<file path="config.mk">
export PLATFORM = asap7
export DESIGN_NAME = dma_io_burst_ctrl
export DESIGN_NICKNAME = d
export VERILOG_FILES = /design/src/rtl/dma_pkg.sv /design/src/rtl/dma_sync_fifo.sv /design/src/rtl/dma_io_burst_ctrl.sv
export SDC_FILE = /design/constraint.sdc
export NUM_CORES = 1
export LEC_CHECK = 0
export BUFFER_PORTS_ARGS = -buffer_cell BUFx4_ASAP7_75t_R
export CAP_MARGIN = 20
export CORE_ASPECT_RATIO = 0.7
export CORE_MARGIN = 1
export CORE_UTILIZATION = 55
export CORNER = BC
export CTS_CLUSTER_DIAMETER = 10
export DETAILED_ROUTE_END_ITERATION = 7
export PLACE_DENSITY_LB_ADDON = 0.05
export SETUP_SLACK_MARGIN = 40.0
export SLEW_MARGIN = 40
export SYNTH_ARGS = -nofsm -noshare
export SYNTH_HDL_FRONTEND = slang
export SYNTH_SLANG_ARGS = --single-unit
</file>
<file path="constraint.sdc">
# times in ps, capacitances in fF
create_clock -name clk -period 270 [get_ports clk]
set_input_delay 67.5 -clock clk [delete_from_list [all_inputs] [get_ports clk]]
set_output_delay 67.5 -clock clk [all_outputs]
set_load 0.5 [all_outputs]
</file>
<file path="src/rtl/dma_pkg.sv">
// Shared types and constants for the DMA I/O burst feeder.
// Holds the controller state enum, default widths and the word address stride.
package dma_pkg;

  localparam int DMA_DATA_W      = 32;
  localparam int DMA_ADDR_W      = 32;
  localparam int DMA_FIFO_DEPTH  = 8;
  localparam int DMA_LEN_W       = 4;
  localparam int DMA_GNT_TIMEOUT = 64;

  // Byte stride between consecutive 32-bit words on the memory bus
  localparam int WORD_BYTES = 4;

  typedef enum logic [2:0] {
    IDLE,
    REQ,
    XFER,
    REL,
    BACKOFF
  } dma_state_t;

endpackage

</file>
<file path="src/rtl/dma_sync_fifo.sv">
// Single-clock FIFO with show-ahead head word and occupancy count.
// Push when full and pop when empty are ignored.
module dma_sync_fifo
  import dma_pkg::*;
#(
  parameter int DATA_W = DMA_DATA_W,
  parameter int DEPTH  = DMA_FIFO_DEPTH
) (
  input  logic                     clk,
  input  logic                     rst_n,
  input  logic                     push,
  input  logic [DATA_W-1:0]        push_data,
  input  logic                     pop,
  output logic [DATA_W-1:0]        pop_data,
  output logic                     full,
  output logic                     empty,
  output logic [$clog2(DEPTH):0]   count
);

  localparam int AW = $clog2(DEPTH);
  localparam int CW = AW + 1;

  logic [DATA_W-1:0] mem [DEPTH];
  logic [AW-1:0]     wr_ptr_reg, wr_ptr_next;
  logic [AW-1:0]     rd_ptr_reg, rd_ptr_next;
  logic [CW-1:0]     count_reg, count_next;
  logic              push_ok, pop_ok;

  assign full     = (count_reg == CW'(DEPTH));
  assign empty    = (count_reg == '0);
  assign count    = count_reg;
  assign pop_data = mem[rd_ptr_reg];
  assign push_ok  = push && !full;
  assign pop_ok   = pop && !empty;

  always_comb begin
    wr_ptr_next = wr_ptr_reg;
    rd_ptr_next = rd_ptr_reg;
    count_next  = count_reg;
    if (push_ok) wr_ptr_next = wr_ptr_reg + AW'(1);
    if (pop_ok)  rd_ptr_next = rd_ptr_reg + AW'(1);
    case ({push_ok, pop_ok})
      2'b10:   count_next = count_reg + CW'(1);
      2'b01:   count_next = count_reg - CW'(1);
      default: count_next = count_reg;
    endcase
  end

  always_ff @(posedge clk or negedge rst_n) begin
    if (!rst_n) begin
      wr_ptr_reg <= '0;
      rd_ptr_reg <= '0;
      count_reg  <= '0;
    end else begin
      wr_ptr_reg <= wr_ptr_next;
      rd_ptr_reg <= rd_ptr_next;
      count_reg  <= count_next;
    end
  end

  // Storage needs no reset; the pointers define which entries are live
  always_ff @(posedge clk) begin
    if (push_ok) mem[wr_ptr_reg] <= push_data;
  end

endmodule

</file>
<file path="src/rtl/dma_io_burst_ctrl.sv">
// I/O-side DMA feeder: buffers peripheral words, then writes them as a granted burst.
// Optional macro DMA_GNT_TIMEOUT_EN adds grant timeout with one-cycle request backoff.
module dma_io_burst_ctrl
  import dma_pkg::*;
#(
  parameter int DATA_W      = DMA_DATA_W,
  parameter int ADDR_W      = DMA_ADDR_W,
  parameter int FIFO_DEPTH  = DMA_FIFO_DEPTH,
  parameter int LEN_W       = DMA_LEN_W,
  parameter int GNT_TIMEOUT = DMA_GNT_TIMEOUT
) (
  input  logic                          clk,
  input  logic                          rst_n,
  input  logic                          io_valid,
  input  logic [DATA_W-1:0]             io_data,
  output logic                          io_ready,
  input  logic [ADDR_W-1:0]             base_addr,
  input  logic [LEN_W-1:0]              burst_len,
  output logic                          bus_req,
  input  logic                          bus_gnt,
  output logic [ADDR_W-1:0]             dma_addr,
  output logic [DATA_W-1:0]             dma_data,
  output logic                          dma_mem_wr,
  output logic                          done,
  output logic [$clog2(FIFO_DEPTH):0]   fifo_count
`ifdef DMA_GNT_TIMEOUT_EN
  ,
  output logic                          gnt_timeout
`endif
);

  localparam int CW = $clog2(FIFO_DEPTH) + 1;

  if (FIFO_DEPTH < 2 || (FIFO_DEPTH & (FIFO_DEPTH - 1)) != 0 ||
      (2 ** LEN_W) - 1 < FIFO_DEPTH || GNT_TIMEOUT < 1) begin : g_param_check
    $error("dma_io_burst_ctrl: unsupported parameter combination");
  end

  dma_state_t        state_reg, state_next;
  logic [CW-1:0]     rem_reg, rem_next;
  logic [ADDR_W-1:0] ptr_reg, ptr_next;
  logic              wr_reg, wr_next;
  logic [ADDR_W-1:0] dma_addr_reg, dma_addr_next;
  logic [DATA_W-1:0] dma_data_reg, dma_data_next;
  logic [CW-1:0]     eff_len;
  logic              issue;

  logic [DATA_W-1:0] fifo_head;
  logic              fifo_full, fifo_empty;

`ifdef DMA_GNT_TIMEOUT_EN
  localparam int TW = $clog2(GNT_TIMEOUT + 1);
  logic [TW-1:0] tmo_reg, tmo_next;
`endif

  dma_sync_fifo #(
    .DATA_W (DATA_W),
    .DEPTH  (FIFO_DEPTH)
  ) u_fifo (
    .clk       (clk),
    .rst_n     (rst_n),
    .push      (io_valid),
    .push_data (io_data),
    .pop       (issue),
    .pop_data  (fifo_head),
    .full      (fifo_full),
    .empty     (fifo_empty),
    .count     (fifo_count)
  );

  assign io_ready   = !fifo_full;
  assign bus_req    = (state_reg == REQ) || (state_reg == XFER);
  assign done       = (state_reg == REL);
  assign dma_mem_wr = wr_reg;
  assign dma_addr   = dma_addr_reg;
  assign dma_data   = dma_data_reg;
`ifdef DMA_GNT_TIMEOUT_EN
  assign gnt_timeout = (state_reg == BACKOFF);
`endif

  // Zero-length requests become one word; anything beyond the buffer is clamped
  always_comb begin
    if (burst_len == '0)
      eff_len = CW'(1);
    else if (int'(burst_len) > FIFO_DEPTH)
      eff_len = CW'(FIFO_DEPTH);
    else
      eff_len = CW'(burst_len);
  end

  always_comb begin
    state_next    = state_reg;
    rem_next      = rem_reg;
    ptr_next      = ptr_reg;
    wr_next       = 1'b0;
    dma_addr_next = '0;
    dma_data_next = '0;
    issue         = 1'b0;
`ifdef DMA_GNT_TIMEOUT_EN
    tmo_next      = '0;
`endif
    case (state_reg)
      IDLE: begin
        if (fifo_count >= eff_len) begin
          rem_next   = eff_len;
          ptr_next   = base_addr;
          state_next = REQ;
        end
      end
      REQ: begin
        if (bus_gnt && !fifo_empty) begin
          issue      = 1'b1;
          state_next = XFER;
        end
`ifdef DMA_GNT_TIMEOUT_EN
        else if (tmo_reg == TW'(GNT_TIMEOUT - 1))
          state_next = BACKOFF;
        else
          tmo_next = tmo_reg + TW'(1);
`endif
      end
      // rem_reg counts words not yet issued; zero means the last write is on the bus
      XFER: begin
        if (rem_reg == '0)
          state_next = REL;
        else if (bus_gnt && !fifo_empty)
          issue = 1'b1;
      end
      REL:     state_next = IDLE;
      BACKOFF: state_next = REQ;
      default: state_next = IDLE;
    endcase

    if (issue) begin
      wr_next       = 1'b1;
      dma_addr_next = ptr_reg;
      dma_data_next = fifo_head;
      ptr_next      = ptr_reg + ADDR_W'(WORD_BYTES);
      rem_next      = rem_reg - CW'(1);
    end
  end

  always_ff @(posedge clk or negedge rst_n) begin
    if (!rst_n) begin
      state_reg    <= IDLE;
      rem_reg      <= '0;
      ptr_reg      <= '0;
      wr_reg       <= 1'b0;
      dma_addr_reg <= '0;
      dma_data_reg <= '0;
`ifdef DMA_GNT_TIMEOUT_EN
      tmo_reg      <= '0;
`endif
    end else begin
      state_reg    <= state_next;
      rem_reg      <= rem_next;
      ptr_reg      <= ptr_next;
      wr_reg       <= wr_next;
      dma_addr_reg <= dma_addr_next;
      dma_data_reg <= dma_data_next;
`ifdef DMA_GNT_TIMEOUT_EN
      tmo_reg      <= tmo_next;
`endif
    end
  end

endmodule

</file>
<file path="asap7_excerpts/config.mk">
# From asap7/config.mk (excerpt)
# A value set with ?= is a default, which the design's own settings replace.
export DONT_USE_CELLS          = *x1p*_ASAP7* *xp*_ASAP7*
export DONT_USE_CELLS          += SDF* ICG*
export IO_PLACER_H             ?= M4
export IO_PLACER_V             ?= M5
export MIN_ROUTING_LAYER       ?= M2
export MIN_CLK_ROUTING_LAYER   ?= M4
export MAX_ROUTING_LAYER       ?= M7
</file>
<file path="asap7_excerpts/tech.lef">
# From asap7/lef/asap7_tech_1x_201209.lef (excerpt)
LAYER M2
  TYPE ROUTING ;
  DIRECTION HORIZONTAL ;
  WIDTH 0.018 ;
  PITCH 0.045 0.036 ;
END M2
LAYER M3
  TYPE ROUTING ;
  DIRECTION VERTICAL ;
  PITCH 0.036 ;
  WIDTH 0.018 ;
END M3
LAYER M4
  TYPE ROUTING ;
  DIRECTION HORIZONTAL ;
  PITCH 0.048 ;
  WIDTH 0.024 ;
END M4
LAYER M5
  TYPE ROUTING ;
  DIRECTION VERTICAL ;
  PITCH 0.048 ;
  WIDTH 0.024 ;
END M5
LAYER M6
  TYPE ROUTING ;
  DIRECTION HORIZONTAL ;
  PITCH 0.064 ;
  WIDTH 0.032 ;
END M6
LAYER M7
  TYPE ROUTING ;
  DIRECTION VERTICAL ;
  PITCH 0.064 ;
  WIDTH 0.032 ;
  TYPE ROUTING ;
  DIRECTION VERTICAL ;
END M7
# From asap7/lef/asap7sc7p5t_28_R_1x_220121a.lef (excerpt)
SITE asap7sc7p5t
  CLASS CORE ;
  SIZE 0.054 BY 0.270 ;
END asap7sc7p5t
</file>
<file path="asap7_excerpts/setRC.tcl">
# From asap7/setRC.tcl (excerpt)
# Resistance in kohm and capacitance in fF, per um of wire. Final timing uses extracted values instead.
set_layer_rc -layer M2 -resistance 4.62311E-02 -capacitance 1.84542E-01
set_layer_rc -layer M3 -resistance 3.63251E-02 -capacitance 1.53955E-01
set_layer_rc -layer M4 -resistance 2.03083E-02 -capacitance 1.89434E-01
set_layer_rc -layer M5 -resistance 1.93005E-02 -capacitance 1.71593E-01
set_layer_rc -layer M6 -resistance 1.18619E-02 -capacitance 1.76146E-01
set_layer_rc -layer M7 -resistance 1.25311E-02 -capacitance 1.47030E-01
set_wire_rc -signal -resistance 3.23151E-02 -capacitance 1.73323E-01
set_wire_rc -clock -resistance 5.13971E-02 -capacitance 1.44549E-01
</file>
<file path="asap7_excerpts/cells.lib">
/* Parts of the Liberty data used for synthesis and timing (excerpt, values as in the source).
   Cells: for some kinds of gate, the type with the most instances after synthesis (run 1). Some
   cells of the worst setup path after layout (run 1) are included. Some of that path's arcs have
   their delay table, with only the index points near the path's slews and loads. Of an arc's
   conditions, only those that set its delay on the path are kept. All files have the units and
   conditions of the first. Other cells, attributes and tables are omitted. */
/* asap7/lib/NLDM/asap7sc7p5t_AO_RVT_FF_nldm_211120.lib.gz */
library (asap7sc7p5t_AO_RVT_FF_nldm_211120) {
  delay_model : table_lookup;
  capacitive_load_unit (1,ff);
  leakage_power_unit : "1pW";
  time_unit : "1ps";
  voltage_unit : "1V";
  input_threshold_pct_fall : 50;
  input_threshold_pct_rise : 50;
  nom_temperature : 0;
  nom_voltage : 0.77;
  output_threshold_pct_fall : 50;
  output_threshold_pct_rise : 50;
  slew_lower_threshold_pct_fall : 10;
  slew_lower_threshold_pct_rise : 10;
  slew_upper_threshold_pct_fall : 90;
  slew_upper_threshold_pct_rise : 90;
  operating_conditions (PVT_0P77V_0C) {
    process : 1;
    temperature : 0;
    voltage : 0.77;
  }
  lu_table_template (delay_template_7x7_x1) {
    variable_1 : input_net_transition;
    variable_2 : total_output_net_capacitance;
  }
  cell (AO21x1_ASAP7_75t_R) {
    area : 0.08748;
    leakage_power () {
      value : 82.0151;
    }
    pin (Y) {
      direction : output;
      function : "(A1 * A2) + (B)";
    }
    pin (A1) {
      direction : input;
      capacitance : 0.620008;
    }
    pin (A2) {
      direction : input;
      capacitance : 0.634173;
    }
    pin (B) {
      direction : input;
      capacitance : 0.634463;
    }
  }
  cell (AO21x2_ASAP7_75t_R) {
    area : 0.10206;
    pin (Y) {
      direction : output;
      function : "(A1 * A2) + (B)";
      timing () {
        related_pin : "B";
        timing_sense : positive_unate;
        timing_type : combinational;
        when : "(!A1 * A2)";
        cell_fall (delay_template_7x7_x1) {
          index_1 ("10, 20");
          index_2 ("1.44, 2.88, 5.76, 11.52");
          values ( \
            "19.3055, 21.7976, 25.9234, 33.1678", \
            "21.5549, 24.0298, 28.1465, 35.3374" \
          );
        }
      }
    }
    pin (A1) {
      direction : input;
      capacitance : 0.619635;
    }
    pin (A2) {
      direction : input;
      capacitance : 0.635558;
    }
    pin (B) {
      direction : input;
      capacitance : 0.635811;
    }
  }
}
/* asap7/lib/NLDM/asap7sc7p5t_INVBUF_RVT_FF_nldm_220122.lib.gz */
library (asap7sc7p5t_INVBUF_RVT_FF_nldm_211120) {
  lu_table_template (delay_template_7x7_x1) {
    variable_1 : input_net_transition;
    variable_2 : total_output_net_capacitance;
  }
  cell (BUFx6f_ASAP7_75t_R) {
    area : 0.1458;
    pin (Y) {
      direction : output;
      function : "A";
      timing () {
        related_pin : "A";
        timing_sense : positive_unate;
        timing_type : combinational;
        cell_fall (delay_template_7x7_x1) {
          index_1 ("10, 20");
          index_2 ("23.04, 46.08, 92.16");
          values ( \
            "22.5971, 31.841, 50.0699", \
            "25.6444, 34.9128, 53.1437" \
          );
        }
      }
    }
    pin (A) {
      direction : input;
      capacitance : 1.33316;
    }
  }
  cell (INVx1_ASAP7_75t_R) {
    area : 0.04374;
    leakage_power () {
      value : 32.6162;
    }
    pin (Y) {
      direction : output;
      function : "!A";
    }
    pin (A) {
      direction : input;
      capacitance : 0.683716;
    }
  }
}
/* asap7/lib/NLDM/asap7sc7p5t_OA_RVT_FF_nldm_211120.lib.gz */
library (asap7sc7p5t_OA_RVT_FF_nldm_211120) {
  lu_table_template (delay_template_7x7_x1) {
    variable_1 : input_net_transition;
    variable_2 : total_output_net_capacitance;
  }
  cell (OA211x2_ASAP7_75t_R) {
    area : 0.11664;
    pin (Y) {
      direction : output;
      function : "(A1 * B * C) + (A2 * B * C)";
      timing () {
        related_pin : "B";
        timing_sense : positive_unate;
        timing_type : combinational;
        when : "(A1 * A2 * C)";
        cell_fall (delay_template_7x7_x1) {
          index_1 ("5, 10");
          index_2 ("1.44, 2.88");
          values ( \
            "25.5709, 28.4498", \
            "27.1545, 30.0301" \
          );
        }
      }
    }
    pin (A1) {
      direction : input;
      capacitance : 0.541166;
    }
    pin (A2) {
      direction : input;
      capacitance : 0.570419;
    }
    pin (B) {
      direction : input;
      capacitance : 0.437017;
    }
    pin (C) {
      direction : input;
      capacitance : 0.447261;
    }
  }
  cell (OAI21x1_ASAP7_75t_R) {
    area : 0.11664;
    pin (Y) {
      direction : output;
      function : "(!A1 * !A2) + (!B)";
      timing () {
        related_pin : "A1";
        timing_sense : negative_unate;
        timing_type : combinational;
        cell_fall (delay_template_7x7_x1) {
          index_1 ("20, 40");
          index_2 ("1.44, 2.88");
          values ( \
            "9.48916, 12.9308", \
            "11.4134, 15.4485" \
          );
        }
      }
    }
    pin (A1) {
      direction : input;
      capacitance : 1.23921;
    }
    pin (A2) {
      direction : input;
      capacitance : 1.07892;
    }
    pin (B) {
      direction : input;
      capacitance : 1.37889;
    }
  }
}
/* asap7/lib/NLDM/asap7sc7p5t_SIMPLE_RVT_FF_nldm_211120.lib.gz */
library (asap7sc7p5t_SIMPLE_RVT_FF_nldm_250407) {
  lu_table_template (delay_template_7x7) {
    variable_1 : input_net_transition;
    variable_2 : total_output_net_capacitance;
  }
  cell (NAND3x1_ASAP7_75t_R) {
    area : 0.16038;
    pin (Y) {
      direction : output;
      function : "(!A) + (!B) + (!C)";
      timing () {
        related_pin : "B";
        timing_sense : negative_unate;
        timing_type : combinational;
        cell_rise (delay_template_7x7) {
          index_1 ("20, 40, 80");
          index_2 ("0.72, 1.44, 2.88");
          values ( \
            "13.9325, 16.2046, 20.2144", \
            "18.5257, 21.4435, 26.4983", \
            "25.4199, 29.159, 35.8244" \
          );
        }
      }
    }
    pin (A) {
      direction : input;
      capacitance : 1.42068;
    }
    pin (B) {
      direction : input;
      capacitance : 1.38196;
    }
    pin (C) {
      direction : input;
      capacitance : 1.33341;
    }
  }
  cell (NOR2x1_ASAP7_75t_R) {
    area : 0.08748;
    cell_leakage_power : 45.8729;
    leakage_power () {
      value : 45.8729;
    }
    pin (Y) {
      direction : output;
      function : "(!A * !B)";
    }
    pin (A) {
      direction : input;
      capacitance : 1.08944;
    }
    pin (B) {
      direction : input;
      capacitance : 1.10419;
    }
  }
  cell (OR3x2_ASAP7_75t_R) {
    area : 0.10206;
    pin (Y) {
      direction : output;
      function : "(A) + (B) + (C)";
      timing () {
        related_pin : "A";
        timing_sense : positive_unate;
        timing_type : combinational;
        cell_fall (delay_template_7x7) {
          index_1 ("40, 80");
          index_2 ("1.44, 2.88, 5.76, 11.52");
          values ( \
            "32.2855, 35.246, 39.9826, 47.9098", \
            "40.2805, 43.2826, 48.1743, 56.2906" \
          );
        }
      }
    }
    pin (A) {
      direction : input;
      capacitance : 0.654571;
    }
    pin (B) {
      direction : input;
      capacitance : 0.613134;
    }
    pin (C) {
      direction : input;
      capacitance : 0.643408;
    }
  }
}
/* asap7/lib/NLDM/asap7sc7p5t_SEQ_RVT_FF_nldm_220123.lib */
library (asap7sc7p5t_SEQ_RVT_FF_nldm_220123) {
  lu_table_template (delay_template_7x7) {
    variable_1 : input_net_transition;
    variable_2 : total_output_net_capacitance;
  }
  cell (DFFASRHQNx1_ASAP7_75t_R) {
    area : 0.37908;
    pin (QN) {
      direction : output;
      function : "IQN";
      timing () {
        related_pin : "CLK";
        timing_sense : non_unate;
        timing_type : rising_edge;
        cell_fall (delay_template_7x7) {
          index_1 ("10, 20");
          index_2 ("2.88, 5.76");
          values ( \
            "48.2945, 57.9249", \
            "51.0991, 60.73" \
          );
        }
      }
    }
    pin (CLK) {
      direction : input;
      capacitance : 0.503152;
    }
    pin (D) {
      direction : input;
      capacitance : 0.623429;
    }
    pin (RESETN) {
      direction : input;
      capacitance : 0.802909;
    }
    pin (SETN) {
      direction : input;
      capacitance : 1.16446;
    }
    ff (IQN,IQNN) {
      clear : "!SETN";
      clocked_on : "CLK";
      next_state : "!D";
      preset : "!RESETN";
    }
  }
  cell (DFFHQNx1_ASAP7_75t_R) {
    area : 0.2916;
    leakage_power () {
      value : 150.698;
    }
    pin (QN) {
      direction : output;
      function : "IQN";
    }
    pin (CLK) {
      direction : input;
      capacitance : 0.52201;
    }
    pin (D) {
      direction : input;
      capacitance : 0.62135;
    }
    ff (IQN,IQNN) {
      clocked_on : "CLK";
      next_state : "!D";
    }
  }
}
</file>
# Word level (Yosys, flattened, before mapping)
# Memory sizes are Yosys's and may differ from the RTL's.
# Index checks and enable logic that the tools add are counted.
# totals
reg_bits	114
ram_bits	256
input_bits	72
mem_count	1
# mem_list
name	words	word_bits	read_ports	rd_ports_with_merged_regs	wr	line_no	rtl
u_fifo.mem	8	32	1	0	1	dma_sync_fifo.sv:23	logic [DATA_W-1:0] mem [DEPTH];
# classes
add_sub_neg	6
magnitude_cmp	2
n_eq_ne	10
mux	21
reduce_logical	15
# op_table
cell	n
32-bit 2-to-1 mux	5
32-bit by 3-bit adder with 32-bit output, second input constant	1
4-bit 2-to-1 mux	5
4-bit zero test	3
3-bit case mux with 4 select lines	1
3-bit 2-to-1 mux	3
4-bit case mux with 2 select lines	1
4-bit by 1-bit subtractor with 4-bit output, second input constant	2
3-bit by 1-bit adder with 3-bit output, second input constant	2
3-bit by 2-bit == test with 1-bit output, second input constant	2
2-bit nonzero test	3
1-bit 2-to-1 mux	5
4-bit by 1-bit adder with 4-bit output, second input constant	1
4-bit == test, second input constant	1
4-bit greater-or-equal comparator	1
4-bit greater-than comparator, second input constant	1
2-bit by 1-bit inequality test with 1-bit output, second input constant	2
3-bit by 1-bit == test with 1-bit output, second input constant	1
3-bit == test, second input constant	1
1-bit logical AND	3
3-bit zero test	1
3-bit AND reduction	1
2-bit by 1-bit == test with 1-bit output, second input constant	1
2-bit == test, second input constant	1
other kinds (5)	6

# Depth between registers and ports, before layout
# Gate-level depths: netlist (run 1).
# depth
word_depth	9
depth_mapped	12
ltp_nobuf	9

# By module
# Synthesis (run 1) repeated with hierarchy kept, for this count alone.
# hier_totals
hier_cells	1878
area_unflattened_um2	257.162
# by_module_without_submodules
mod	instances	cells_each	area_per_inst_um2	seq_area_each_um2
dma_sync_fifo	1	1425	188.592	78.440
dma_io_burst_ctrl	1	453	68.570	39.045

# Worst setup path before layout (run 1)
# Ideal clock, no wire load.
# synth_timing
kind	register to register
from	reg rem_reg[0]
to	reg u_fifo.count_reg[2], in the netlist u_fifo.count[2]
setup_time_ps	14.7
arrival_time_ps	268.5
required_time_ps	255.3
slack_ps	-13.2
path_stages_with_launch	12
path_buffers	2
period_less_slack_ps	283.2
path_cell_list	DFFASRHQNx1 > AND4x1 > OR3x1 > AO21x1 > INVx2 > BUFx2 > BUFx2 > AND2x2 > FAx1 > AND3x1 > AO21x1 > XNOR2x2
# synth_between
elab_chain_cells	6
elab_cells_between_ends	8
classes_between	2 x eq/ne; 3 x mux; 3 x reduce/logical
# synth_rtl
item	line_no	rtl
start: declaration	dma_io_burst_ctrl.sv:40	logic [CW-1:0] rem_reg, rem_next;
start signal: assignment	dma_io_burst_ctrl.sv:156	rem_reg <= rem_next;
4-bit zero test (*)	dma_io_burst_ctrl.sv:124	if (rem_reg == '0)
1-bit 2-to-1 mux (*)	dma_io_burst_ctrl.sv:124	
1-bit case mux with 2 select lines (*)	dma_io_burst_ctrl.sv:102	case (state_reg)
named net issue	dma_io_burst_ctrl.sv:46	logic issue;
1-bit logical AND (*)	dma_sync_fifo.sv:34	assign pop_ok = pop && !empty;
2-bit by 1-bit == test with 1-bit output / 2-bit == test (equally long branches)	dma_sync_fifo.sv:42	case ({push_ok, pop_ok})
4-bit case mux with 2 select lines / 2-bit nonzero test (equally long branches)	n/a	
end signal: assignment	dma_sync_fifo.sv:57	count_reg <= count_next;
end: declaration	dma_sync_fifo.sv:26	logic [CW-1:0] count_reg, count_next;
# Mark *: on every way through the listed nets, which the timed path passes. The rest lies on a longest branch.
# A chain may end at the register's enable or synchronous reset.

# Final worst setup path (run 1)
# layout_timing
from	reg u_fifo.count_reg[1], in the netlist u_fifo.count[1]
to	reg ptr_reg[23]
# layout_between
elab_chain_cells	8
elab_cells_between_ends	11
classes_between	1 x order compare; 4 x mux; 6 x reduce/logical
# layout_rtl
item	line_no	rtl
4-bit zero test	dma_sync_fifo.sv:30	assign empty = (count_reg == '0);
1-bit zero test	dma_io_burst_ctrl.sv:111, dma_io_burst_ctrl.sv:126	
1-bit logical AND	dma_io_burst_ctrl.sv:111, dma_io_burst_ctrl.sv:126	
1-bit 2-to-1 mux	dma_io_burst_ctrl.sv:111, dma_io_burst_ctrl.sv:126	
1-bit 2-to-1 mux	dma_io_burst_ctrl.sv:124	
1-bit case mux with 2 select lines	dma_io_burst_ctrl.sv:102	
2-bit nonzero test (no source line)	n/a	
2-bit AND reduction (no source line)	n/a	
end signal: assignment	dma_io_burst_ctrl.sv:157	ptr_reg <= ptr_next;
end: declaration	dma_io_burst_ctrl.sv:41	logic [ADDR_W-1:0] ptr_reg, ptr_next;
# Several ways; a longest one is shown, not always the timed one.

# Cells and area after synthesis (run 1), for the excerpt's cell types
# synth_cells_by_type
cell_type	n	total_area_um2
DFFHQNx1	256	74.650
INVx1	232	10.148
AO21x1	215	18.808
NOR2x1	214	18.721
OA211x2	133	15.513
DFFASRHQNx1	113	42.836
OAI21x1	12	1.400
NAND3x1	2	0.321
OR3x2	2	0.204
types not in the excerpt (30)	660	61.119
total	1839	243.719

# Worst setup path after layout (run 1), arc by arc
# With extracted wires. A load is pins plus wire; the timer also models wire resistance, so a delay can differ from the table's value at that load.
# layout_path_start
kind	register to register
launch_clock_arrival_ps	65.6
# layout_path_arcs
cell_type	pins	edges	wire_delay_in_ps	input_transition_ps	load_fF	cell_delay_ps
DFFASRHQNx1	CLK->QN	rise->fall	0.0	15.2	4.53	55.0
NAND3x1	B->Y	fall->rise	0.4	36.8	2.84	25.3
OAI21x1	A1->Y	rise->fall	0.2	28.8	2.62	13.2
AO21x2	B->Y	fall->fall	0.5	19.0	3.74	24.8
BUFx6f	A->Y	fall->fall	0.4	14.5	37.60	21.4
OR3x2	A->Y	fall->fall	20.1	72.1	3.82	43.1
OR2x2	B->Y	fall->fall	0.4	18.2	0.54	18.7
OA211x2	B->Y	fall->fall	0.0	6.8	0.68	24.6
# layout_capture
arrival_time_ps	313.9
required_time_ps	329.3
slack_ps	15.3

==> flow_summary.json, run 1 <==
{
  "fin_crit_ps": 255,
  "viasPerCell": 7.21,
  "status": "completed",
  "numPortBuffers": 143,
  "worst_hold_slack_ps": 13.2,
  "die_area_um2": 533,
  "power_switching_mw": 3.87,
  "cp.required_ps": 329,
  "grt_max_degree": 84,
  "cp.arrival_ps": 314,
  "r2r-start": "u_fifo.count[1]",
  "ioPinCount": 144,
  "internal_power_mw": 7.53,
  "die_w_um": 27.2,
  "cts_buffers": 18,
  "route.vias.total": 16300,
  "finalNetCount": 2156,
  "netSwitchingFraction": 0.340,
  "clock.fmax_mhz": 3930,
  "slew-limit-headroom": 0.498,
  "die_height_um": 19.6,
  "ys_warn_count": 1,
  "cts_tree": "built",
  "synth_area_leaders": "DFFHQNx1, DFFASRHQNx1, AO21x1",
  "yosysUniqueCellTypes": 39,
  "start_util": 0.562,
  "irDropWorstVdd_mv": 11.2,
  "ys_ff_latch": 369,
  "drv_slew": 0,
  "p_per_area_nw_per_um2": 41000,
  "netlist.area_leader.share": 0.306,
  "grt_pass1_vias": 14600,
  "worstSetupStartpoint": "u_fifo.count[1]",
  "finalSetupViolCount": 0,
  "worst_hold_path_type": "in -> async",
  "holdBufCountCts": 0,
  "crit_type": "reg -> reg",
  "avgSynthCellArea_um2": 0.133,
  "slowest_delay_ps": 55,
  "syn_to_final_growth_pct": 14.1,
  "drt-initial-drc-count": 485,
  "synth_cells": 1839,
  "rows": 64,
  "maxCapViolations": 0,
  "leakagePower_nw": 161,
  "cp-end-kind": "flop",
  "ys.flop_type": "DFFHQNx1",
  "core_um2": 434,
  "wl_per_cell_um": 2.14,
  "path_cells": "NAND3x1 -> OAI21x1 -> AO21x2 -> BUFx6f -> OR3x2 -> OR2x2 -> OA211x2",
  "grt_use_total": 0.107,
  "grt_first_pass_wirelength_um": 7500,
  "startpoint_type": "flop",
  "root_buffer": "BUFx8",
  "totalWireLength_um": 4830,
  "drtAntennaViolNets": 0,
  "path_clk_slew_ps": 15,
  "largest-register": "u_fifo.mem",
  "pwr-share-seq": 0.401,
  "hold_violations": 0,
  "worst_pin_slew_ps": 161,
  "ys_async_sr_fraction": 0.306,
  "grt.overflow.total": 0,
  "syn_area_um2": 244,
  "p_comb_frac": 0.476,
  "synthTopCellsByCount": "DFFHQNx1, INVx1, AO21x1",
  "crit_slowest_cell": "DFFASRHQNx1",
  "first_pass_iters": 4,
  "synth_top_cell_by_area": "DFFHQNx1",
  "clock_path_buffers": 3,
  "cts.sinks": 369,
  "post-route-period-util": 0.943,
  "ys_seq_area_frac": 0.482,
  "clock_latency_ps": 72,
  "gp_congestion": 0.562,
  "setup_tns_ps": 0,
  "n_antenna_cell": 0,
  "drc": 0,
  "yosysMostFrequentCell": "DFFHQNx1",
  "cts_htree_levels": 1,
  "clock-skew-final_ps": 7.76,
  "p_clk_frac": 0.123,
  "worst-path-max-fanout": 38,
  "final_layout_size_suffix_gt1_frac": 0.269,
  "dp_hpwl_um": 2960,
  "largest_reg_flops": 256,
  "rsz0062_at_grt": "yes"
}
==> routing by layer <==
metal,vias up,wire length [µm],GRT usage
M1,6402,-,-
M2,8895,2000,0.270
M3,836,2210,0.207
M4,141,454,0.0228
M5,0,161,0.0226
M6,0,0,0
M7,-,0,0
==> final timing paths <==
| check | to | slack (ps) | cells after the start |
|---|---|---|---|
| setup / recovery | ptr_reg[23] | 15 | 7 |
| min in group clk | u_fifo.mem[2][24] | 17 | 2 |
| setup reg to reg | ptr_reg[23] | 15 | 7 |
| hold / removal | dma_data[27] | 13 | 1 |
| max in group asynchronous | dma_addr[10] | 175 | 2 |
| hold reg to reg | dma_addr[1] | 42 | 1 |
==> cells in the final DEF, fill, tap and decap left out, types with 3 or more instances in the layout <==
cell,Yosys,final
BUFx6f,0,34
AO21x1,215,213
AND2x2,18,17
AO221x1,3,3
OR3x2,2,3
AND3x1,38,35
INVx1,232,227
OA211x2,133,133
AND4x2,0,4
DFFHQNx1,256,256
NOR2x1,214,213
OR3x1,86,85
BUFx3,18,61
INVx3,0,7
OA21x2,76,76
NAND2x1,204,202
OR4x1,11,11
AOI21x1,16,16
AOI22x1,4,4
OAI22x1,5,5
OAI21x1,12,12
OR2x2,16,14
BUFx8,0,4
AO32x1,5,5
TIEHIx1,1,113
BUFx10,0,4
OR5x1,7,7
XNOR2x2,8,8
BUFx16f,0,16
BUFx4,0,142
DFFASRHQNx1,113,113
OA222x2,9,9
BUFx4f,0,5
==> what timing repair did <==
action | in CTS | in global routing
pin swaps | 20 | 21
resized for setup | 33 | 25
setup endpoints to repair | 100 | 88
setup buffers | 34 | 11
cloned | 2 | 3
==> logic make-up after synthesis <==
family	after synthesis	synth area share
adders and majority gates	1	0.000838
xor gates and xnor gates	10	0.00658
buffers and inverters	366	0.0827
other	1	0.000179
and+or+nand+nor	607	0.221
DFF	369	0.482
AOI/OAI and AO/OA	485	0.207
==> final cells by class <==
| type | count | area (µm²) |
|---|---|---|
| tie | 113 | 4.94 |
| clock buffer | 26 | 6.62 |
| tap | 161 | 4.69 |
| timing repair buffer | 245 | 26.7 |
| multi-input combinational | 1103 | 107 |
| inverter | 233 | 10.4 |
| fill | 2251 | 156 |
| clock inverter | 6 | 0.496 |
| sequential | 369 | 117 |
==> critical path: cells and delay by family, from the launching register on <==
kind | cells | cell delay [ps]
AOI/OAI and AO/OA | 3 | 63
and+or+nand+nor | 3 | 87
DFF | 1 | 55
buffers and inverters | 1 | 21
==> stage by stage <==
| stage | instance area (µm²) | setup slack, ps | utilization | instances | power, mW |
|---|---|---|---|---|---|
| floorplan | 249 | 12.1 | - | 1951 | 8.95 |
| global placement | 264 | 12.1 | 0.609 | 2174 | 9.69 |
| detailed placement | 264 | 10.7 | 0.609 | 2174 | 9.74 |
| CTS | 276 | 23.3 | 0.635 | 2242 | 11.3 |
| global route | 278 | 16.7 | 0.641 | 2256 | 11.8 |
| finish | 278 | 15.3 | 0.641 | 2256 | 11.4 |
==> power by group through the flow <==
stage | combinational, mW | clock (mW) | sequential (mW)
after floorplan | 4.39 | 0 | 4.56
after global placement | 5.04 | 0 | 4.65
after detailed placement | 5.08 | 0 | 4.65
after CTS | 5.29 | 1.41 | 4.58
after global routing | 5.66 | 1.46 | 4.63
final | 5.42 | 1.40 | 4.57
Power figures use the tool's default switching activity.
==> run 2: changes to the inputs <==
SYNTH_HIERARCHICAL = 1   (was unset)
SYNTH_MINIMUM_KEEP_SIZE = 0   (was unset)
clock period = 215 ps   (was 270 ps; I/O delays follow)
==> flow_summary.json, run 2 <==
{
  "r2r-start": "u_fifo/count[2]",
  "startpoint_type": "flop",
  "n_antenna_cell": 0,
  "syn_to_final_growth_pct": 25.8,
  "crit_type": "reg -> reg",
  "hold_violations": 0,
  "wl_per_cell_um": 2.75,
  "crit_top_cell": "BUFx6f",
  "cp-end-kind": "flop",
  "clock_path_buffers": 3,
  "core_um2": 460,
  "pre_cts_ws_ps": -32.1,
  "ys_warn_count": 33,
  "path_cells": "BUFx6f -> BUFx6f -> INVx4 -> XOR2x2 -> AO211x2 -> AO211x2 -> BUFx3 -> AND2x4 -> BUFx6f -> OA21x2 -> OA21x2",
  "status": "finished with violations",
  "cts_buffers": 19,
  "setup_tns_ps": -5634,
  "reg2reg_depth": 11,
  "drc": 0,
  "first_pass_iters": 4,
  "regArea_um2": 117,
  "worst_slack_ps": -39.3,
  "final_layout_size_suffix_gt1_frac": 0.350,
  "worstSetupStartpoint": "u_fifo/count[2]",
  "cts_htree_levels": 1,
  "synth_cells": 1878,
  "reg2reg_to": "ptr_reg[12]",
  "slew-limit-headroom": 0.568,
  "multi_input_area_um2": 122,
  "maxCapViolations": 0,
  "violations": "negative setup slack",
  "rsz0062_at_grt": "yes",
  "ys_seq_area_frac": 0.457,
  "layout_commonest_cell": "AO21x1",
  "grt.overflow.total": 0,
  "irDropWorstVdd_mv": 22.3,
  "wl_m2_um": 2560,
  "fillCellCount": 2245,
  "worst-path-max-fanout": 7,
  "rrSetupSlack_ps": -39,
  "dp_hpwl_um": 3770,
  "rows": 66,
  "syn_area_um2": 257,
  "layout_common_cells": "AO21x1, DFFHQNx1, AOI21x1, INVx1, BUFx4",
  "viasPerCell": 7.85,
  "fin_cells": 2487,
  "final_area_um2": 323,
  "netlist.area_leader.share": 0.290,
  "grt_pass1_vias": 17000,
  "drv_slew": 0,
  "numPortBuffers": 143,
  "gp_congestion": 0.577,
  "synth_compound_area_frac": 0.315,
  "crit_slowest_cell": "DFFASRHQNx1",
  "avgSynthCellArea_um2": 0.137,
  "place_area_um2": 282,
  "ys.flop_type": "DFFHQNx1",
  "start_util": 0.559,
  "clock_latency_ps": 71,
  "cp.required_ps": 267,
  "p_per_area_nw_per_um2": 53000,
  "dp.cells": 2285,
  "drt-initial-drc-count": 560,
  "synthSimpleGateAreaFrac": 0.129,
  "grt_first_pass_wirelength_um": 9500,
  "totalWireLength_um": 6850,
  "path_clk_slew_ps": 19,
  "cts.sinks": 369,
  "drtAntennaViolNets": 0,
  "root_buffer": "BUFx8",
  "synth_area_leaders": "DFFHQNx1, DFFASRHQNx1, AO21x1",
  "yosysUniqueCellTypes": 44,
  "grt_max_degree": 46,
  "synth_fa_ha_area_frac": 0.000794,
  "worst_hold_path_type": "in -> reg",
  "fin_crit_ps": 254,
  "post-route-period-util": 1.18,
  "finalNetCount": 2381,
  "worst_pin_slew_ps": 138,
  "largest-register": "u_fifo/mem",
  "yosysMostFrequentCell": "AO21x1",
  "synth-xor-area-share": 0.00561,
  "ys_async_sr_fraction": 0.306,
  "clock-skew-final_ps": 7.99,
  "ioPinCount": 144,
  "synth_top_cell_by_area": "DFFHQNx1",
  "die_w_um": 27.8,
  "leakagePower_nw": 195,
  "finalSetupViolCount": 327,
  "grt_use_total": 0.135,
  "cp.arrival_ps": 306,
  "cts_tree": "built",
  "die_area_um2": 559,
  "ys_ff_latch": 369,
  "slowest_delay_ps": 46,
  "clock.fmax_mhz": 3930,
  "synthTopCellsByCount": "AO21x1, DFFHQNx1, AOI21x1",
  "cp-endpoint": "ptr_reg[12]",
  "synth_comb_area_leader": "compound AO/OA/AOI/OAI gates",
  "largest_reg_flops": 256,
  "wl_m4_um": 958,
  "dr_wl_m3_um": 3170,
  "route.vias.total": 19500,
  "die_height_um": 20.1
}
run 2: cell types whose count changed after synthesis, moves of 24 or more:
cell	delta
NAND2x1	-97
AND3x1	-27
AOI21x1	+216
NOR2x1	-147
OA211x2	-24
BUFx2	-29
AND2x2	+42
OAI21x1	+25
AO21x1	+98
OA21x2	-29
OR3x1	-36
run 2: what timing repair did:
action | in CTS | in global routing
hold buffers | 4 | 1
setup buffers | 45 | 56
resized for setup | 197 | 157
endpoints found under the hold margin | 12 | 1
cloned | 34 | 28
pin swaps | 163 | 55
endpoints found under the setup margin | 437 | 438
run 2: critical path, delay by kind of cell (launching register included):
family | cells | cell delay [ps]
compound gates | 4 | 74
xor+xnor | 1 | 24
buf+inv | 5 | 68
flops | 1 | 46
simple gates | 1 | 19
run 2: report_power, final:
part	internal [mW]	leakage, nW	switching [mW]	total (mW)
logic	5.28	136	4.34	9.62
registers	4.75	52.1	0.983	5.73
clock network	0.822	6.86	0.964	1.79
run 2: worst min-delay path by stage:
stage / to / cells after the start / slack, ps / startpoint
6_report: u_fifo/mem[6][12] / 2 / 4 / io_data[12]
5_1_grt: ptr_reg[13] / 3 / 0.04 / base_addr[13]
4_1_cts: ptr_reg[29] / 2 / 0.5 / base_addr[29]
3_5_place_dp: dma_addr[1] / 1 / 43 / ptr_reg[1]
3_3_place_gp: dma_addr[1] / 1 / 43 / ptr_reg[1]
2_1_floorplan: dma_addr[0] / 0 / 37 / rst_n
run 2: cell families (layout without fill, tap and decap cells):
kind of cell | Yosys count | count (layout)
AND/OR/NAND/NOR | 366 | 386
flip-flops | 369 | 369
adder cells (fa/ha/maj) | 1 | 1
AO/OA/AOI/OAI | 768 | 768
XOR/XNOR | 9 | 9
buffers and inverters | 363 | 675
other | 2 | 113
run 2: final cells by class:
| cell class | count | area share |
|---|---|---|
| clock buffer | 23 | 0.0187 |
| sequential | 369 | 0.363 |
| clock inverter | 11 | 0.00406 |
| tie | 113 | 0.0153 |
| timing repair buffer | 431 | 0.176 |
| tap | 166 | 0.0150 |
| inverter | 210 | 0.0294 |
| multi-input combinational | 1164 | 0.378 |
run 2: through the flow:
stage	hold slack, ps	utilization	total power, mW
final	3.81	0.703	17.1
after global routing	0.0446	0.703	17.6
after CTS	0.471	0.669	16.2
after detailed placement	42.6	0.613	13.5
after global placement	42.9	0.613	13.4
after floorplan	36.8	-	12.3
run 2: layer usage:
layer,GRT usage,vias to the layer above,share of wire
M4,0.0319,180,0.14
M5,0.0200,2,0.023
M6,0,0,0
M3,0.263,1549,0.46
M2,0.346,10700,0.37
M7,0,-,0
M1,-,7091,-
==> run 3: changes to the inputs <==
SETUP_SLACK_MARGIN = 2.0   (was 40.0)
SLEW_MARGIN = 5   (was 40)
==> flow_summary.json, run 3 (synthesized netlist as in run 2, its figures left out) <==
{
  "drv_slew": 0,
  "cp.required_ps": 271,
  "grt.overflow.total": 0,
  "reg2reg_to": "u_fifo/count[2]",
  "drtAntennaViolNets": 0,
  "cp-endpoint": "u_fifo/count[2]",
  "die_height_um": 20.1,
  "cts_htree_levels": 1,
  "fin_crit_ps": 253,
  "route.vias.total": 18900,
  "slowest_delay_ps": 48,
  "leakagePower_nw": 185,
  "wl_per_cell_um": 2.59,
  "first_pass_iters": 5,
  "worst_pin_slew_ps": 139,
  "finalNetCount": 2346,
  "worst-path-max-fanout": 3,
  "cp.depth": 11,
  "grt_use_total": 0.124,
  "path_cells": "AND4x1 -> INVx1 -> NAND2x1 -> AO21x2 -> INVx3 -> OA211x2 -> FAx1 -> INVx1 -> OA211x2 -> AO22x2 -> XNOR2x2",
  "p_per_area_nw_per_um2": 52300,
  "post-route-period-util": 1.18,
  "drt-initial-drc-count": 443,
  "rows": 66,
  "layout_common_cells": "AO21x1, DFFHQNx1, AOI21x1, INVx1, BUFx4",
  "r2r-start": "u_fifo/count[2]",
  "maxCapViolations": 0,
  "irDropWorstVdd_mv": 16.6,
  "critPathTopFamily": "compound AO/OA/AOI/OAI gates",
  "netSwitchingFraction": 0.362,
  "dp_hpwl_um": 3960,
  "reg2reg_depth": 11,
  "crit_slowest_cell": "DFFASRHQNx1",
  "syn_to_final_growth_pct": 22.0,
  "grt_pass1_vias": 16400,
  "worst_hold_path_type": "in -> reg",
  "rsz0062_at_grt": "yes",
  "die_area_um2": 559,
  "grt_max_degree": 63,
  "final_layout_size_suffix_gt1_frac": 0.330,
  "clock_path_buffers": 3,
  "worstSetupStartpoint": "u_fifo/count[2]",
  "final_area_um2": 314,
  "cts.sinks": 369,
  "largest_reg_flops": 256,
  "clock.fmax_mhz": 3950,
  "drc": 0,
  "numPortBuffers": 143,
  "cp.arrival_ps": 310,
  "grt_first_pass_wirelength_um": 8940,
  "p_comb_frac": 0.542,
  "clock_latency_ps": 69,
  "cts_tree": "built",
  "startpoint_type": "flop",
  "layout_commonest_cell": "AO21x1",
  "path_buf_inv": 3,
  "path_clk_slew_ps": 17,
  "totalWireLength_um": 6350,
  "hold_violations": 0,
  "violations": "negative setup slack",
  "finalSetupViolCount": 322,
  "core_um2": 460,
  "internal_power_mw": 10.5,
  "slew-limit-headroom": 0.566,
  "start_util": 0.559,
  "clock-skew-final_ps": 7.40,
  "worst_slack_ps": -38.2,
  "postLayoutCoreUtil": 0.682,
  "rrSetupSlack_ps": -38,
  "fin_cells": 2451,
  "status": "finished with violations",
  "die_w_um": 27.8,
  "power_switching_mw": 5.94,
  "dp.cells": 2307,
  "n_antenna_cell": 0,
  "p_clk_frac": 0.110,
  "gp_congestion": 0.583,
  "cp-end-kind": "flop",
  "crit_type": "reg -> reg",
  "largest-register": "u_fifo/mem",
  "setup_tns_ps": -6876,
  "place_area_um2": 284,
  "root_buffer": "BUFx8",
  "cts_buffers": 19,
  "pwr-share-seq": 0.348,
  "ioPinCount": 144,
  "viasPerCell": 7.73
}
-- run 3: area by class of cell --
cell class,count,area (µm²)
Clock buffer,30,7.00
Clock inverter,3,0.481
Fill cell,2352,146
Inverter,210,9.46
Multi-Input combinational cell,1148,117
Sequential cell,369,117
Tap cell,166,4.84
Tie cell,113,4.94
Timing Repair Buffer,412,52.1
-- run 3: worst register-to-register path, stage delays in order (launching register included) --
cell and delay (ps):
DFFASRHQNx1 48, AND4x1 29, INVx1 9, NAND2x1 10, AO21x2 17, INVx3 7, OA211x2 28, FAx1 20
INVx1 8, OA211x2 26, AO22x2 19, XNOR2x2 21
-- run 3: what timing repair did --
action | CTS | global route
hold endpoints to repair | 26 | 0
endpoints found under the setup margin | 72 | 317
resized for setup | 66 | 195
setup buffers | 25 | 49
pin swaps | 70 | 116
hold buffers | 3 | 0
gates cloned | 3 | 33
-- run 3: per-stage QoR --
step,hold slack [ps],worst slack (ps),power [mW]
floorplan,36.8,-84.1,12.2
global placement,43.1,-30.2,13.5
detailed placement,42.6,-29.9,13.6
CTS,1.09,-33.2,15.6
global route,1.10,-43.0,16.9
finish,3.87,-38.2,16.4
-- run 3: worst min path at each step --
stage	from	end	slack (ps)	cells after the start
2_1_floorplan	rst_n	dma_addr[0]	37	0
3_3_place_gp	ptr_reg[1]	dma_addr[1]	43	1
3_5_place_dp	ptr_reg[1]	dma_addr[1]	43	1
4_1_cts	base_addr[20]	ptr_reg[20]	1	3
5_1_grt	base_addr[20]	ptr_reg[20]	1	3
6_report	base_addr[18]	ptr_reg[18]	4	3
-- run 3: power by group through the flow --
stage,clock network (mW),logic [mW],registers [mW]
final,1.81,8.89,5.71
after global placement,0,7.71,5.79
after floorplan,0,6.45,5.75
after global routing,1.87,9.21,5.79
after detailed placement,0,7.77,5.81
after CTS,1.81,8.08,5.72
-- run 3: routing by layer --
metal / vias to the layer above / routed length [µm] / part of all wire / global-route usage
M2: 10500 / 2480 / 0.39 / 0.325
M1: 7005 / - / - / -
M3: 1307 / 2930 / 0.46 / 0.238
M7: - / 1 / 0.00016 / 0
M6: 2 / 0 / 0 / 0
M5: 2 / 160 / 0.025 / 0.0196
M4: 165 / 781 / 0.12 / 0.0267
